<file path="config.mk">
export PLATFORM = asap7
export DESIGN_NAME = mio_bus_responder
export DESIGN_NICKNAME = d
export VERILOG_FILES = /design/src/rtl/mio_bus_responder.sv
export SDC_FILE = /design/constraint.sdc
export NUM_CORES = 1
export LEC_CHECK = 0
export ABC_AREA = 1
export BUFFER_PORTS_ARGS = -buffer_cell BUFx2_ASAP7_75t_R
export CAP_MARGIN = 30
export CORE_MARGIN = 3
export CORE_UTILIZATION = 53
export CORNER = BC
export CTS_CLUSTER_DIAMETER = 5
export DETAILED_ROUTE_END_ITERATION = 10
export GPL_TIMING_DRIVEN = 0
export PLACE_DENSITY = 0.88
export REMOVE_ABC_BUFFERS = 1
export SKIP_CTS_REPAIR_TIMING = 1
export SLEW_MARGIN = 30
export SYNTH_ARGS = -nofsm -noshare
export SYNTH_HDL_FRONTEND = slang
export SYNTH_SLANG_ARGS = --single-unit
</file>
<file path="constraint.sdc">
# times in ps, capacitances in fF
create_clock -name clk -period 380 [get_ports clk]
set_input_delay 19 -clock clk [delete_from_list [all_inputs] [get_ports clk]]
set_output_delay 19 -clock clk [all_outputs]
set_load 10 [all_outputs]
</file>
<file path="src/rtl/mio_bus_responder.sv">
// Memory/IO bus responder: accepts one CPU word access at a time, decodes it
// to on-chip RAM (programmable wait states) or the peripheral port (req/ack
// with timeout), and completes it with a one-cycle mio_ready pulse.
module mio_bus_responder #(
    parameter int ADDR_W      = 10,
    parameter int RAM_WAIT    = 1,
    parameter int PER_TIMEOUT = 16
) (
    input  logic              clk,
    input  logic              reset,
    input  logic              cpu_mio,
    input  logic              mem_read,
    input  logic              mem_write,
    input  logic [31:0]       addr,
    input  logic [31:0]       cpu_wdata,
    output logic [31:0]       cpu_rdata,
    output logic              mio_ready,
    output logic              bus_err,
    output logic [ADDR_W-1:0] ram_addr,
    output logic              ram_we,
    output logic [31:0]       ram_wdata,
    input  logic [31:0]       ram_rdata,
    output logic              per_req,
    output logic              per_we,
    output logic [7:0]        per_addr,
    output logic [31:0]       per_wdata,
    input  logic              per_ack,
    input  logic [31:0]       per_rdata
);

    typedef enum logic [1:0] {
        IDLE    = 2'd0,
        RAM_ACC = 2'd1,
        PER_REQ = 2'd2,
        DONE    = 2'd3
    } state_t;

    // One counter serves both the RAM wait states and the peripheral timeout.
    localparam logic [7:0] RAM_CNT = 8'(RAM_WAIT);
    localparam logic [7:0] PER_CNT = 8'(PER_TIMEOUT);

    state_t            state_q,    state_d;
    logic [7:0]        cnt_q,      cnt_d;
    logic              we_q,       we_d;
    logic              err_q,      err_d;
    logic [ADDR_W-1:0] ram_addr_q, ram_addr_d;
    logic [7:0]        per_addr_q, per_addr_d;
    logic [31:0]       wdata_q,    wdata_d;
    logic [31:0]       rdata_q,    rdata_d;

    // Only some address bits are latched; the rest are don't-care by design.
    logic unused_addr;
    assign unused_addr = ^addr;

    // State and latched-request registers; reset aborts any access at once.
    always_ff @(posedge clk or posedge reset) begin
        if (reset) begin
            state_q    <= IDLE;
            cnt_q      <= 8'd0;
            we_q       <= 1'b0;
            err_q      <= 1'b0;
            ram_addr_q <= '0;
            per_addr_q <= 8'd0;
            wdata_q    <= 32'd0;
            rdata_q    <= 32'd0;
        end else begin
            state_q    <= state_d;
            cnt_q      <= cnt_d;
            we_q       <= we_d;
            err_q      <= err_d;
            ram_addr_q <= ram_addr_d;
            per_addr_q <= per_addr_d;
            wdata_q    <= wdata_d;
            rdata_q    <= rdata_d;
        end
    end

    // Next-state logic: accept/decode in IDLE, count down in the access states.
    always_comb begin
        state_d    = state_q;
        cnt_d      = cnt_q;
        we_d       = we_q;
        err_d      = err_q;
        ram_addr_d = ram_addr_q;
        per_addr_d = per_addr_q;
        wdata_d    = wdata_q;
        rdata_d    = rdata_q;
        case (state_q)
            IDLE: begin
                if (cpu_mio && (mem_read || mem_write)) begin
                    we_d       = mem_write;
                    wdata_d    = cpu_wdata;
                    ram_addr_d = addr[ADDR_W+1:2];
                    per_addr_d = addr[9:2];
                    err_d      = 1'b0;
                    // Illegal direction or misaligned address: answer with an
                    // error without touching RAM or the peripheral.
                    if ((mem_read && mem_write) || (addr[1:0] != 2'b00)) begin
                        err_d   = 1'b1;
                        state_d = DONE;
                    end else if (addr[31:28] == 4'hF) begin
                        cnt_d   = PER_CNT;
                        state_d = PER_REQ;
                    end else begin
                        cnt_d   = RAM_CNT;
                        state_d = RAM_ACC;
                    end
                end
            end
            RAM_ACC: begin
                if (cnt_q != 8'd0) begin
                    cnt_d = cnt_q - 8'd1;
                end else begin
                    if (!we_q) begin
                        rdata_d = ram_rdata;
                    end
                    state_d = DONE;
                end
            end
            PER_REQ: begin
                // An ack in the final counted cycle still wins over the timeout.
                if (per_ack) begin
                    if (!we_q) begin
                        rdata_d = per_rdata;
                    end
                    err_d   = 1'b0;
                    state_d = DONE;
                end else if (cnt_q <= 8'd1) begin
                    cnt_d   = 8'd0;
                    err_d   = 1'b1;
                    state_d = DONE;
                end else begin
                    cnt_d = cnt_q - 8'd1;
                end
            end
            DONE: begin
                state_d = IDLE;
            end
            default: begin
                state_d = IDLE;
            end
        endcase
    end

    // Outputs decode from state and latched registers only.
    assign mio_ready = (state_q == DONE);
    assign bus_err   = (state_q == DONE) && err_q;
    assign cpu_rdata = rdata_q;
    assign ram_addr  = ram_addr_q;
    assign ram_wdata = wdata_q;
    // The counter still holds its load value only in the first RAM_ACC cycle.
    assign ram_we    = (state_q == RAM_ACC) && we_q && (cnt_q == RAM_CNT);
    assign per_req   = (state_q == PER_REQ);
    assign per_we    = we_q;
    assign per_addr  = per_addr_q;
    assign per_wdata = wdata_q;

endmodule

</file>
# Word-level counts from Yosys, hierarchy flattened
# Index checks and enable logic that the tools add are counted.
# totals
reg_bits	94
in_bits	134
out_inout_bits	119
# classes
n_addsub	1
magnitude_cmp	1
n_eq_ne	14
muxes	24
n_reduce_logical	18
# ops
cell	n
32-bit two-way mux	4
32-bit one-hot mux with 2 select lines	1
8-bit two-way mux	5
8-bit one-hot mux with 3 select lines	1
2-bit != test, second input constant	7
2-bit two-way mux	6
5-bit AND reduction	2
8-bit by 1-bit equality test with 1-bit output, second input constant	1
8-bit by 1-bit <= comparator with 1-bit output, second input constant	1
2-bit one-hot mux with 4 select lines	1
8-bit nonzero test	1
8-bit by 1-bit subtractor with 8-bit output, second input constant	1
3-bit AND reduction	2
2-bit nonzero test	3
1-bit logical AND	5
5-bit two-way mux	1
2-bit equality test, second input constant	2
4-bit equality test, second input constant	1
1-bit two-way mux	4
3-bit by 1-bit != test with 1-bit output, second input constant	1
3-bit nonzero test	1
2-bit by 1-bit equality test with 1-bit output, second input constant	1
2-bit logical NOT	1
1-bit logical OR	2
other kinds (3)	3

# Logic depth before layout (Yosys ltp)
# Gate-level depths: netlist (run 1).
# depth
ltp_word	5
mapped_depth	9
depth_no_buf	8

# Worst setup path before layout (run 1)
# No wires, ideal clock.
# synth_timing
kind	flip-flop to flip-flop
startpoint	register state_q[0]
endpoint	register rdata_q[0] (netlist: cpu_rdata[0])
arrival_time_ps	199.9
required_time_ps	364.9
slack_ps	165.0
path_stages_with_launch	8
period_less_slack_ps	215.0
cell_sequence	DFFASRHQNx1 -> INVx1 -> NOR2x1 -> NAND2x1 -> AND3x1 -> NAND2x2 -> BUFx3 -> AOI21x1
# synth_between
elab_chain_len	3
elab_cells_between_ends	9
# synth_rtl
element	line	source
from (decl)	42	state_t state_q, state_d;
from (signal assigned)	67	state_q <= state_d;
2-bit equality test (*)	-	
via per_req	23	output logic per_req,
2-bit != test (no source line), or another cell as far along	-	
5-bit AND reduction (no source line)	-	
to (signal assigned)	74	rdata_q <= rdata_d;
to (decl)	49	logic [31:0] rdata_q, rdata_d;
# Mark *: on every way through the listed nets, which the timed path passes. The rest lies on a longest branch.
# A chain may end at the register's enable or synchronous reset.

# Worst setup path in the final report (run 1)
# layout_timing
startpoint	register state_q[1]
endpoint	register rdata_q[9] (netlist: cpu_rdata[9])
# layout_between
elab_chain_len	3
elab_cells_between_ends	9
# layout_rtl
element	line	source
2-bit by 1-bit equality test with 1-bit output or 2-bit equality test (tied branches)	88	case (state_q)
2-bit != test (no source line), or another cell as far along	-	
5-bit AND reduction (no source line)	-	
# Several ways; a longest one is shown, not always the timed one.

==> results of run 1 <==
==> final cells by class <==
| type | count | area [um^2] |
|---|---|---|
| multi-input combinational | 304 | 29.95 |
| tap | 84 | 2.449 |
| sequential | 86 | 32.60 |
| fill | 509 | 28.42 |
| clock inverter | 3 | 0.2624 |
| clock buffer | 13 | 1.735 |
| timing repair buffer | 365 | 28.10 |
| tie | 86 | 3.762 |
| inverter | 99 | 4.389 |
==> placed cells by master, fill, tap and decap left out, drive strengths merged, types with 3 or more instances in the layout <==
cell type	instances
AND2	3
AND3	33
AO21	34
AOI21	40
BUF	378
DFFASRHQN	86
INV	102
NAND2	80
NOR2	45
OA21	44
OAI21	11
TIEHI	86
XOR2	5
==> worst max-delay path: cells and delay by family (launching register included) <==
| family | cells | cell delay, ps |
|---|---|---|
| buffers and inverters | 3 | 94 |
| DFF | 1 | 65 |
| and+or+nand+nor | 5 | 150 |
| AOI/OAI and AO/OA | 1 | 12 |
==> logic make-up (layout without fill, tap and decap cells) <==
family | count (synthesis) | after routing | share of synthesized area (%)
simple gates | 168 | 168 | 21.33
xor+xnor | 6 | 6 | 1.336
buf+inv | 166 | 480 | 13.24
flops | 86 | 86 | 45.25
other cells | 1 | 86 | 0.06072
compound gates | 130 | 130 | 18.78
==> power groups by stage <==
stage / combinational [uW] / clock, uW / sequential [uW]
2_1_floorplan: 1540 / 0 / 729
3_3_place_gp: 1920 / 0 / 744
3_5_place_dp: 1950 / 0 / 746
4_1_cts: 1950 / 242 / 736
5_1_grt: 2070 / 253 / 731
6_report: 2010 / 242 / 724
==> Yosys cell counts <==
library cell	count
INVx1_ASAP7_75t_R	97
OR2x2_ASAP7_75t_R	1
TIEHIx1_ASAP7_75t_R	1
DFFASRHQNx1_ASAP7_75t_R	86
NAND2x2_ASAP7_75t_R	4
BUFx6f_ASAP7_75t_R	2
OA21x2_ASAP7_75t_R	44
AO21x1_ASAP7_75t_R	34
AND3x1_ASAP7_75t_R	33
AOI21x1_ASAP7_75t_R	40
XNOR2x2_ASAP7_75t_R	1
BUFx2_ASAP7_75t_R	59
BUFx3_ASAP7_75t_R	4
OAI21x1_ASAP7_75t_R	11
OA211x2_ASAP7_75t_R	1
BUFx4f_ASAP7_75t_R	2
NAND3x1_ASAP7_75t_R	2
AND4x1_ASAP7_75t_R	2
AND2x2_ASAP7_75t_R	3
NOR2x2_ASAP7_75t_R	2
XOR2x2_ASAP7_75t_R	5
NAND2x1_ASAP7_75t_R	76
INVx2_ASAP7_75t_R	2
NOR3x1_ASAP7_75t_R	2
NOR2x1_ASAP7_75t_R	43
==> through the flow <==
stage | hold WS (ps) | setup slack (ps) | cells | util (%) | setup TNS, ps
3_5_place_dp | 30.31 | -36.40 | 900 | 69.69 | -659.2
5_1_grt | 3.413 | 0.2543 | 1040 | 78.42 | 0
4_1_cts | -28.33 | -40.33 | 916 | 71.21 | -732.9
6_report | 4.665 | 9.711 | 1040 | 78.42 | 0
3_3_place_gp | 35.52 | -86.69 | 895 | 68.54 | -2637
2_1_floorplan | 23.88 | -31.28 | 575 | - | -1001
==> per-layer routing <==
| layer | track usage [%] | vias up |
|---|---|---|
| M1 | - | 2381 |
| M4 | 5.656 | 173 |
| M5 | 4.708 | 4 |
| M3 | 14.61 | 516 |
| M7 | 0 | - |
| M6 | 0 | 0 |
| M2 | 13.02 | 3326 |
==> sequential cells by signal, indices dropped and copies added, names as in the netlist <==
register and flops:
cnt_q 8, cpu_rdata 32, err_q 1, per_wdata 32
per_we 1, ram_addr 10, state_q 2
==> path summary, 6_finish.rpt <==
| path | end | cells past startpoint | slack, ps | start |
|---|---|---|---|---|
| worst max-delay path | cpu_rdata[9] | 9 | 10 | state_q[1] |
| worst min-delay path | cpu_rdata[3] | 5 | 5 | per_rdata[3] |
| worst max register to register | cpu_rdata[9] | 9 | 10 | state_q[1] |
| worst min register to register | cpu_rdata[28] | 1 | 39 | cpu_rdata[28] |
| max in group asynchronous | cpu_rdata[0] | 5 | 341 | reset |
| min in group asynchronous | per_wdata[30] | 5 | 11 | reset |
==> summary.txt, run 1 <==
STA
  • Shortest period the worst path allows: 370.3 ps
  • Worst-case headroom to the max-slew limit: 64.65%
  • Count of final hold-check violations: 0
  • Actual slew at the worst max-slew pin: ~110 ps
  • Peak Freq: ~2.7 GHz
  • Number of max-slew violations in the final report: 0
  • Setup repair after global routing missed its margin: false
  • Layout Skew: 3.388 ps
  • Period utilization: between 90% and 100%
  • Total setup violations reported at the end of the flow: 0

Run
  • Max-cap violations: 0

CTS
  • Worst-Skew Late Latency: 48 ps
  • Clk slew on worst S/H paths: a little under 20 ps
  • TritonCTS Buffers: 9
  • Bufs on Longest Clock Path: 2
  • Clock tree from TritonCTS: built
  • Number of H-tree branching levels: 3
  • Sink count of the clock tree: 86
  • Buffer type at the clock tree root: BUFx4_ASAP7_75t_R

Die
  • Area of the die: slightly above 300 um^2
  • Die Ht: 17.66 um
  • Initial Utilization: 54.72%
  • Row cnt: 42
  • Die outline width: 17.66 um
  • Core region area: 131.7 um^2
  • Top Ports: 253

Critical path
  • CP most frequent cell: NAND2x2_ASAP7_75t_R
  • Crit Path Class: reg -> reg
  • CP required: 414 ps
  • Type of destination of the critical path: flop
  • Startpoint kind of the worst setup timing path: flop
  • Worst-path maximum fanout: 33
  • Delay of the slowest cell on the worst path: 65 ps
  • CP Data Arrival Time: just over 400 ps
  • Cell type of the slowest stage on the worst timing path: DFFASRHQNx1_ASAP7_75t_R
  • Chain of cells forming the critical path: INVx2 > NAND2x2 > NAND2x1 > AND3x1 > NAND2x2 > BUFx12f > BUFx16f > NOR2x1 > AOI21x1

Detailed routing
  • DR WL/cell: 2.324 um
  • Sum of M4 wire segment lengths after detailed routing: 366 um
  • Average via count per standard cell: about 6.2
  • Number of nets still failing antenna checks after routing: 0
  • WL M3: 1137 um
  • Overall routed net length: roughly 2400 um
  • Pre-Repair DR Iteration Count: 4
  • Overall via count from detail_route: 6,400
  • DR iter-0 viols: 166
  • Residual DRC count: 0
  • Routed length on M2: approximately 660 um

Final layout
  • Fraction of layout cells with a size suffix above 1: 46.65%
  • Count of nets after finishing: ~1,100
  • Antenna cells: 0
  • Post-route cell area: 103.2 um^2
  • Syn-to-layout area delta: 43.31%

Worst hold path
  • Type of the tightest min-delay check: in -> reg

Power
  • Power share of the clock group: 8.1%
  • Cell area power density: 28,800 nW/um^2
  • Combinational Power Share: 67.5%
  • Total power after layout: ~3000 uW
  • Max rail drop VDD: about 0.009 V
  • Switching Share: 55.77%
  • Cell internal power dissipation: around 1300 uW
  • Proportion of power drawn by flip-flops and latches: 24.4%
  • Total net switching power: 1658 uW
  • Static Leak: 0.05463 uW

Synthesis
  • Largest area contributor in the netlist: DFFASRHQNx1_ASAP7_75t_R
  • Proportion of synthesized chip area in sequential cells: 45.25%
  • Number of synthesis warnings: 1
  • Cell area after synthesis: 72.04 um^2
  • Number of synthesized register bits: 86
  • Avg Inst Size Synth: 0.1293 um^2
  • Area share of the largest cell type after synthesis: 45.25%
  • Distinct cell type count of the synthesized netlist: 25
  • Count of mapped cells out of synthesis: 557
  • Synth top area cells: DFFASRHQNx1_ASAP7_75t_R, NAND2x1_ASAP7_75t_R, AOI21x1_ASAP7_75t_R

GRT
  • Overall routing resource usage: 7.665%
  • Largest net degree at the start of global routing: 87
  • Via count of the first global-routing pass: 5,463
  • Wire length of the first global-routing pass: 2979 um
  • Total overflow reported by the global router: 0

Place
  • Post-DP HPWL: 1754 um
  • Area of placed instances: between 90 and 100 um^2
  • Global placer's final weighted congestion: 0.5458
  • Number of port buffers: between 200 and 250

Status
  • Status: complete, no violations
No activity file was read; power rests on OpenSTA's default activity.
==> run 2, diff against run 1 <==
--- a/config.mk
+++ b/config.mk
@@ -15,9 +15,11 @@
 export DETAILED_ROUTE_END_ITERATION = 10
 export GPL_TIMING_DRIVEN = 0
 export PLACE_DENSITY = 0.88
+export RECOVER_POWER = 25
 export REMOVE_ABC_BUFFERS = 1
 export SKIP_CTS_REPAIR_TIMING = 1
 export SLEW_MARGIN = 30
 export SYNTH_ARGS = -nofsm -noshare
 export SYNTH_HDL_FRONTEND = slang
 export SYNTH_SLANG_ARGS = --single-unit
+export TNS_END_PERCENT = 50
==> summary.txt, run 2 (synthesis results as in run 1) <==
CTS
  • Sink count of the clock tree: 86
  • Clk slew on worst S/H paths: 20 ps
  • Worst-Skew Late Latency: 48 ps
  • Clock tree from TritonCTS: built
  • Buffer type at the clock tree root: BUFx4_ASAP7_75t_R
  • Number of H-tree branching levels: 3
  • Bufs on Longest Clock Path: 2
  • TritonCTS Buffers: 9

Critical path
  • CP required: 414 ps
  • CP most frequent cell: NAND2x2_ASAP7_75t_R
  • Cell type of the slowest stage on the worst timing path: NAND2x2_ASAP7_75t_R
  • R2r worst-path depth: 9
  • Worst-path maximum fanout: 33
  • CP Data Arrival Time: 405 ps
  • Chain of cells forming the critical path: INVx2 > NAND2x2 > NAND2x1 > AND3x1 > NAND2x2 > BUFx12f > BUFx16f > NOR2x1 > AOI21x1
  • Type of destination of the critical path: flop
  • Startpoint kind of the worst setup timing path: flop
  • Worst r2r dst: cpu_rdata[9]
  • Reg2Reg Setup Slack: 9 ps
  • Crit Path Class: reg -> reg
  • Delay of the slowest cell on the worst path: approximately 66 ps
  • Beginning of the worst register-to-register path: state_q[1]
  • Critical path startpoint: state_q[1]

GRT
  • Overall routing resource usage: ~7.7%
  • Wire length of the first global-routing pass: 2979 um
  • Via count of the first global-routing pass: 5,463
  • Largest net degree at the start of global routing: 87
  • Total overflow reported by the global router: 0

Final layout
  • Fraction of layout cells with a size suffix above 1: between 40 and 50%
  • Syn-to-layout area delta: 42.58%
  • Util after Layout: 78.02%
  • Highest-count cells in the layout ignoring fill and taps: BUFx2_ASAP7_75t_R, INVx1_ASAP7_75t_R, DFFASRHQNx1_ASAP7_75t_R, TIEHIx1_ASAP7_75t_R, NAND2x1_ASAP7_75t_R
  • Antenna cells: 0
  • Count of nets after finishing: between 1,000 and 1,500
  • Most frequent standard cell in the layout excluding fill and tap cells: BUFx2_ASAP7_75t_R

Die
  • Row cnt: 42
  • Area of the die: 311.8 um^2
  • Core region area: 131.7 um^2
  • Die Ht: roughly 18 um
  • Die outline width: 17.66 um
  • Top Ports: 253
  • Initial Utilization: 54.72%

STA
  • Worst-case headroom to the max-slew limit: 57.89%
  • Layout Skew: 3.323 ps
  • Final Worst Setup Slack: 8.853 ps
  • Total setup violations reported at the end of the flow: 0
  • Number of max-slew violations in the final report: 0
  • Count of final hold-check violations: 0
  • Setup repair after global routing missed its margin: false
  • Shortest period the worst path allows: 371.1 ps
  • Peak Freq: 2.694 GHz
  • Actual slew at the worst max-slew pin: 134.8 ps
  • Period utilization: 97.67%

Worst hold path
  • Type of the tightest min-delay check: in -> reg
  • Hold path cells: 5
  • Min-Delay Endpoint: cpu_rdata[3]
  • Launch instance of the worst min-delay path: per_rdata[3]

Status
  • Status: complete, no violations

Detailed routing
  • DR WL/cell: 2.323 um
  • Residual DRC count: 0
  • Number of nets still failing antenna checks after routing: 0
  • Pre-Repair DR Iteration Count: 4
  • DR iter-0 viols: 158
  • Average via count per standard cell: 6.170
  • Overall routed net length: ~2400 um
  • Overall via count from detail_route: 6,417

Place
  • Number of port buffers: 236
  • Post-DP HPWL: between 1500 and 2000 um
  • Worst slack after detailed placement: -36.40 ps
  • Global placer's final weighted congestion: 0.5458

Power
  • Cell area power density: 28,940 nW/um^2
  • Static Leak: 0.05403 uW
  • Max rail drop VDD: between 0.008 and 0.009 V

Run
  • Max-cap violations: 0
[run 2: stage by stage]
step                      hold slack, ps  area (um^2)  std cells  setup TNS [ps]  power, uW
after floorplan                    23.88        70.58        575           -1001       2274
after detailed placement           30.31        91.75        900          -659.2       2692
after global placement             35.52        90.24        895           -2637       2660
final                              4.314        102.7       1040               0       2973
after CTS                         -28.33        93.75        916          -732.9       2926
after global routing               3.413        102.7       1040               0       3053
[run 2: area by class of cell]
cell class / count / area [um^2]
inverter: 99 / 4.359
fill: 516 / 28.94
clock inverter: 3 / 0.2624
tie: 86 / 3.762
timing repair buffer: 365 / 27.60
multi-input combinational: 304 / 29.95
tap: 84 / 2.449
sequential: 86 / 32.60
clock buffer: 13 / 1.735
[run 2: routing by layer]
layer / GRT usage, % / wire, um / up-vias
M2: 13.02 / 653 / 3338
M7: 0 / 0 / -
M6: 0 / 0 / 0
M5: 4.708 / 256 / 4
M3: 14.61 / 1138 / 526
M4: 5.656 / 367 / 168
M1: - / - / 2381
[run 2: power by group]
part	total, uW	switching [uW]	leakage, uW	internal (uW)
sequential	725	142	0.0105	583
clock	242	122	0.00164	121
combinational	2010	1400	0.0419	610
[run 2: worst max-delay path by stage]
stage          slack [ps]             to  depth (start not counted)
2_1_floorplan         -31   cpu_rdata[0]                          6
3_3_place_gp          -87   cpu_rdata[9]                          6
3_5_place_dp          -36  cpu_rdata[30]                          8
4_1_cts               -40   cpu_rdata[9]                          8
5_1_grt               0.3   cpu_rdata[9]                          9
6_report                9   cpu_rdata[9]                          9
[run 2: worst max-delay path: cells and delay by family, from the launching register on]
family                 cells  cell delay (ps)
flip-flops                 1               65
AND/OR/NAND/NOR            5              151
buffers and inverters      3               94
AO/OA/AOI/OAI              1               11
==> run 3, diff against run 2 <==
==> constraint.sdc (replaced) <==
# times in ps, capacitances in fF
create_clock -name clk -period 440 [get_ports clk]
set_input_delay 22 -clock clk [delete_from_list [all_inputs] [get_ports clk]]
set_output_delay 22 -clock clk [all_outputs]
set_load 10 [all_outputs]
==> summary.txt, run 3 (synthesis results as in run 1) <==
Status
  • Status: complete, no violations

Power
  • Max rail drop VDD: ~0.0077 V
  • Cell area power density: 25,050 nW/um^2
  • Static Leak: 0.05374 uW

Place
  • Global placer's final weighted congestion: 0.5458
  • Worst slack after detailed placement: 23.60 ps
  • Post-DP HPWL: ~1800 um
  • Number of port buffers: 236
  • Cell count after placement: 900

CTS
  • Buffer type at the clock tree root: BUFx4_ASAP7_75t_R
  • Worst-Skew Late Latency: 48 ps
  • Clk slew on worst S/H paths: 19 ps
  • TritonCTS Buffers: 9
  • Bufs on Longest Clock Path: 2
  • Clock tree from TritonCTS: built
  • Number of H-tree branching levels: 3
  • Sink count of the clock tree: 86

GRT
  • Wire length of the first global-routing pass: 2979 um
  • Overall routing resource usage: under 10%
  • Total overflow reported by the global router: 0
  • Via count of the first global-routing pass: roughly 5,500
  • Largest net degree at the start of global routing: 87

Critical path
  • Reg2Reg Setup Slack: 39 ps
  • CP most frequent cell: NAND2x1_ASAP7_75t_R
  • Worst-path maximum fanout: 33
  • CP required: approximately 470 ps
  • R2r worst-path depth: 9
  • Type of destination of the critical path: flop
  • Cell type of the slowest stage on the worst timing path: NAND2x1_ASAP7_75t_R
  • Top delay family on crit path: simple AND/OR/NAND/NOR gates
  • Chain of cells forming the critical path: INVx2 > NAND2x1 > NAND2x1 > AND3x1 > NAND2x2 > BUFx12f > BUFx16f > NOR2x1 > AOI21x1
  • Number of buffer and inverter stages on the critical path: 3
  • CP Data Arrival Time: between 400 and 500 ps
  • Worst r2r dst: cpu_rdata[9]
  • Beginning of the worst register-to-register path: state_q[1]
  • Startpoint kind of the worst setup timing path: flop
  • Delay of the slowest cell on the worst path: roughly 96 ps
  • Crit Path Class: reg -> reg

STA
  • Actual slew at the worst max-slew pin: 187.2 ps
  • Total setup violations reported at the end of the flow: 0
  • Shortest period the worst path allows: 400.7 ps
  • Layout Skew: 3.461 ps
  • Count of final hold-check violations: 0
  • Setup repair after global routing missed its margin: false
  • Post-route worst hold slack: 1.696 ps
  • Peak Freq: around 2.5 GHz
  • Final Worst Setup Slack: 39.32 ps
  • Period utilization: 91.06%
  • Worst-case headroom to the max-slew limit: approximately 42%
  • Number of max-slew violations in the final report: 0

Die
  • Initial Utilization: ~55%
  • Area of the die: approximately 310 um^2
  • Die outline width: approximately 18 um
  • Top Ports: 253
  • Row cnt: between 40 and 50
  • Core region area: 131.7 um^2
  • Die Ht: 17.66 um

Detailed routing
  • Average via count per standard cell: 6.222
  • Overall via count from detail_route: around 6,400
  • Residual DRC count: 0
  • Overall routed net length: 2394 um
  • DR WL/cell: 2.313 um
  • Pre-Repair DR Iteration Count: 4
  • DR iter-0 viols: about 190
  • Number of nets still failing antenna checks after routing: 0

Final layout
  • Syn-to-layout area delta: 41.99%
  • Antenna cells: 0
  • Most frequent standard cell in the layout excluding fill and tap cells: BUFx2_ASAP7_75t_R
  • Fraction of layout cells with a size suffix above 1: 46.16%
  • Highest-count cells in the layout ignoring fill and taps: BUFx2_ASAP7_75t_R, INVx1_ASAP7_75t_R, DFFASRHQNx1_ASAP7_75t_R, TIEHIx1_ASAP7_75t_R, NAND2x1_ASAP7_75t_R
  • Count of nets after finishing: 1,080
  • Post-Layout Cell Count: 1,035
  • Fill count: approximately 520
  • Util after Layout: around 78%

Run
  • Max-cap violations: 0

Worst hold path
  • Launch instance of the worst min-delay path: ram_rdata[6]
  • Hold path cells: 4
  • Min-Delay Endpoint: cpu_rdata[6]
  • Type of the tightest min-delay check: in -> reg
-- run 3: changes by cell type in the layout (fill, tap and decap cells not counted) --
cell                 before  now
BUFx2_ASAP7_75t_R       359  354
NAND2x1_ASAP7_75t_R      75   76
NAND2x2_ASAP7_75t_R       5    4
-- run 3: metal layers --
| layer | up-vias | GRT usage, % | wire length (um) |
|---|---|---|---|
| M2 | 3309 | 13.02 | 646 |
| M4 | 197 | 5.656 | 374 |
| M6 | 0 | 0 | 0 |
| M3 | 557 | 14.61 | 1123 |
| M5 | 6 | 4.708 | 249 |
| M7 | - | 0 | 0 |
| M1 | 2371 | - | - |
-- run 3: final cells by class --
class                           instances  area [um^2]  area share (%)
Tap cell                               84        2.449           2.395
Clock buffer                           13        1.735           1.696
Multi-Input combinational cell        304        29.89           29.22
Timing Repair Buffer                  360        27.24           26.62
Clock inverter                          3       0.2624          0.2566
Sequential cell                        86        32.60           31.87
Inverter                               99        4.359           4.262
Tie cell                               86        3.762           3.677
-- run 3: power by group --
group	total, uW	switching, uW	internal [uW]
Combinational	1730	1200	527
Sequential	625	122	503
Clock	209	104	104
Total	2560	1430	1130
-- run 3: worst min-delay path, delay by kind of cell --
kind | cells | cell delay, ps
compound gates | 2 | 22
buf+inv | 1 | 10
simple gates | 1 | 8
-- run 3: worst max-delay path by stage --
stage                          start             to  slack (ps)  depth (start not counted)
final                     state_q[1]   cpu_rdata[9]          39                          9
after global routing      state_q[1]   cpu_rdata[9]          23                          9
after CTS                 state_q[0]   cpu_rdata[9]          20                          8
after detailed placement  state_q[0]  cpu_rdata[30]          24                          8
after global placement    state_q[0]   cpu_rdata[9]         -27                          6
after floorplan           state_q[0]   cpu_rdata[0]          29                          6
-- run 3: per-stage QoR --
stage | power [uW] | instance area, um^2 | setup TNS [ps]
6_report | 2562 | 102.3 | 0
5_1_grt | 2633 | 102.3 | 0
4_1_cts | 2527 | 93.75 | 0
3_5_place_dp | 2325 | 91.75 | 0
3_3_place_gp | 2297 | 90.24 | -717.3
2_1_floorplan | 1964 | 70.58 | 0
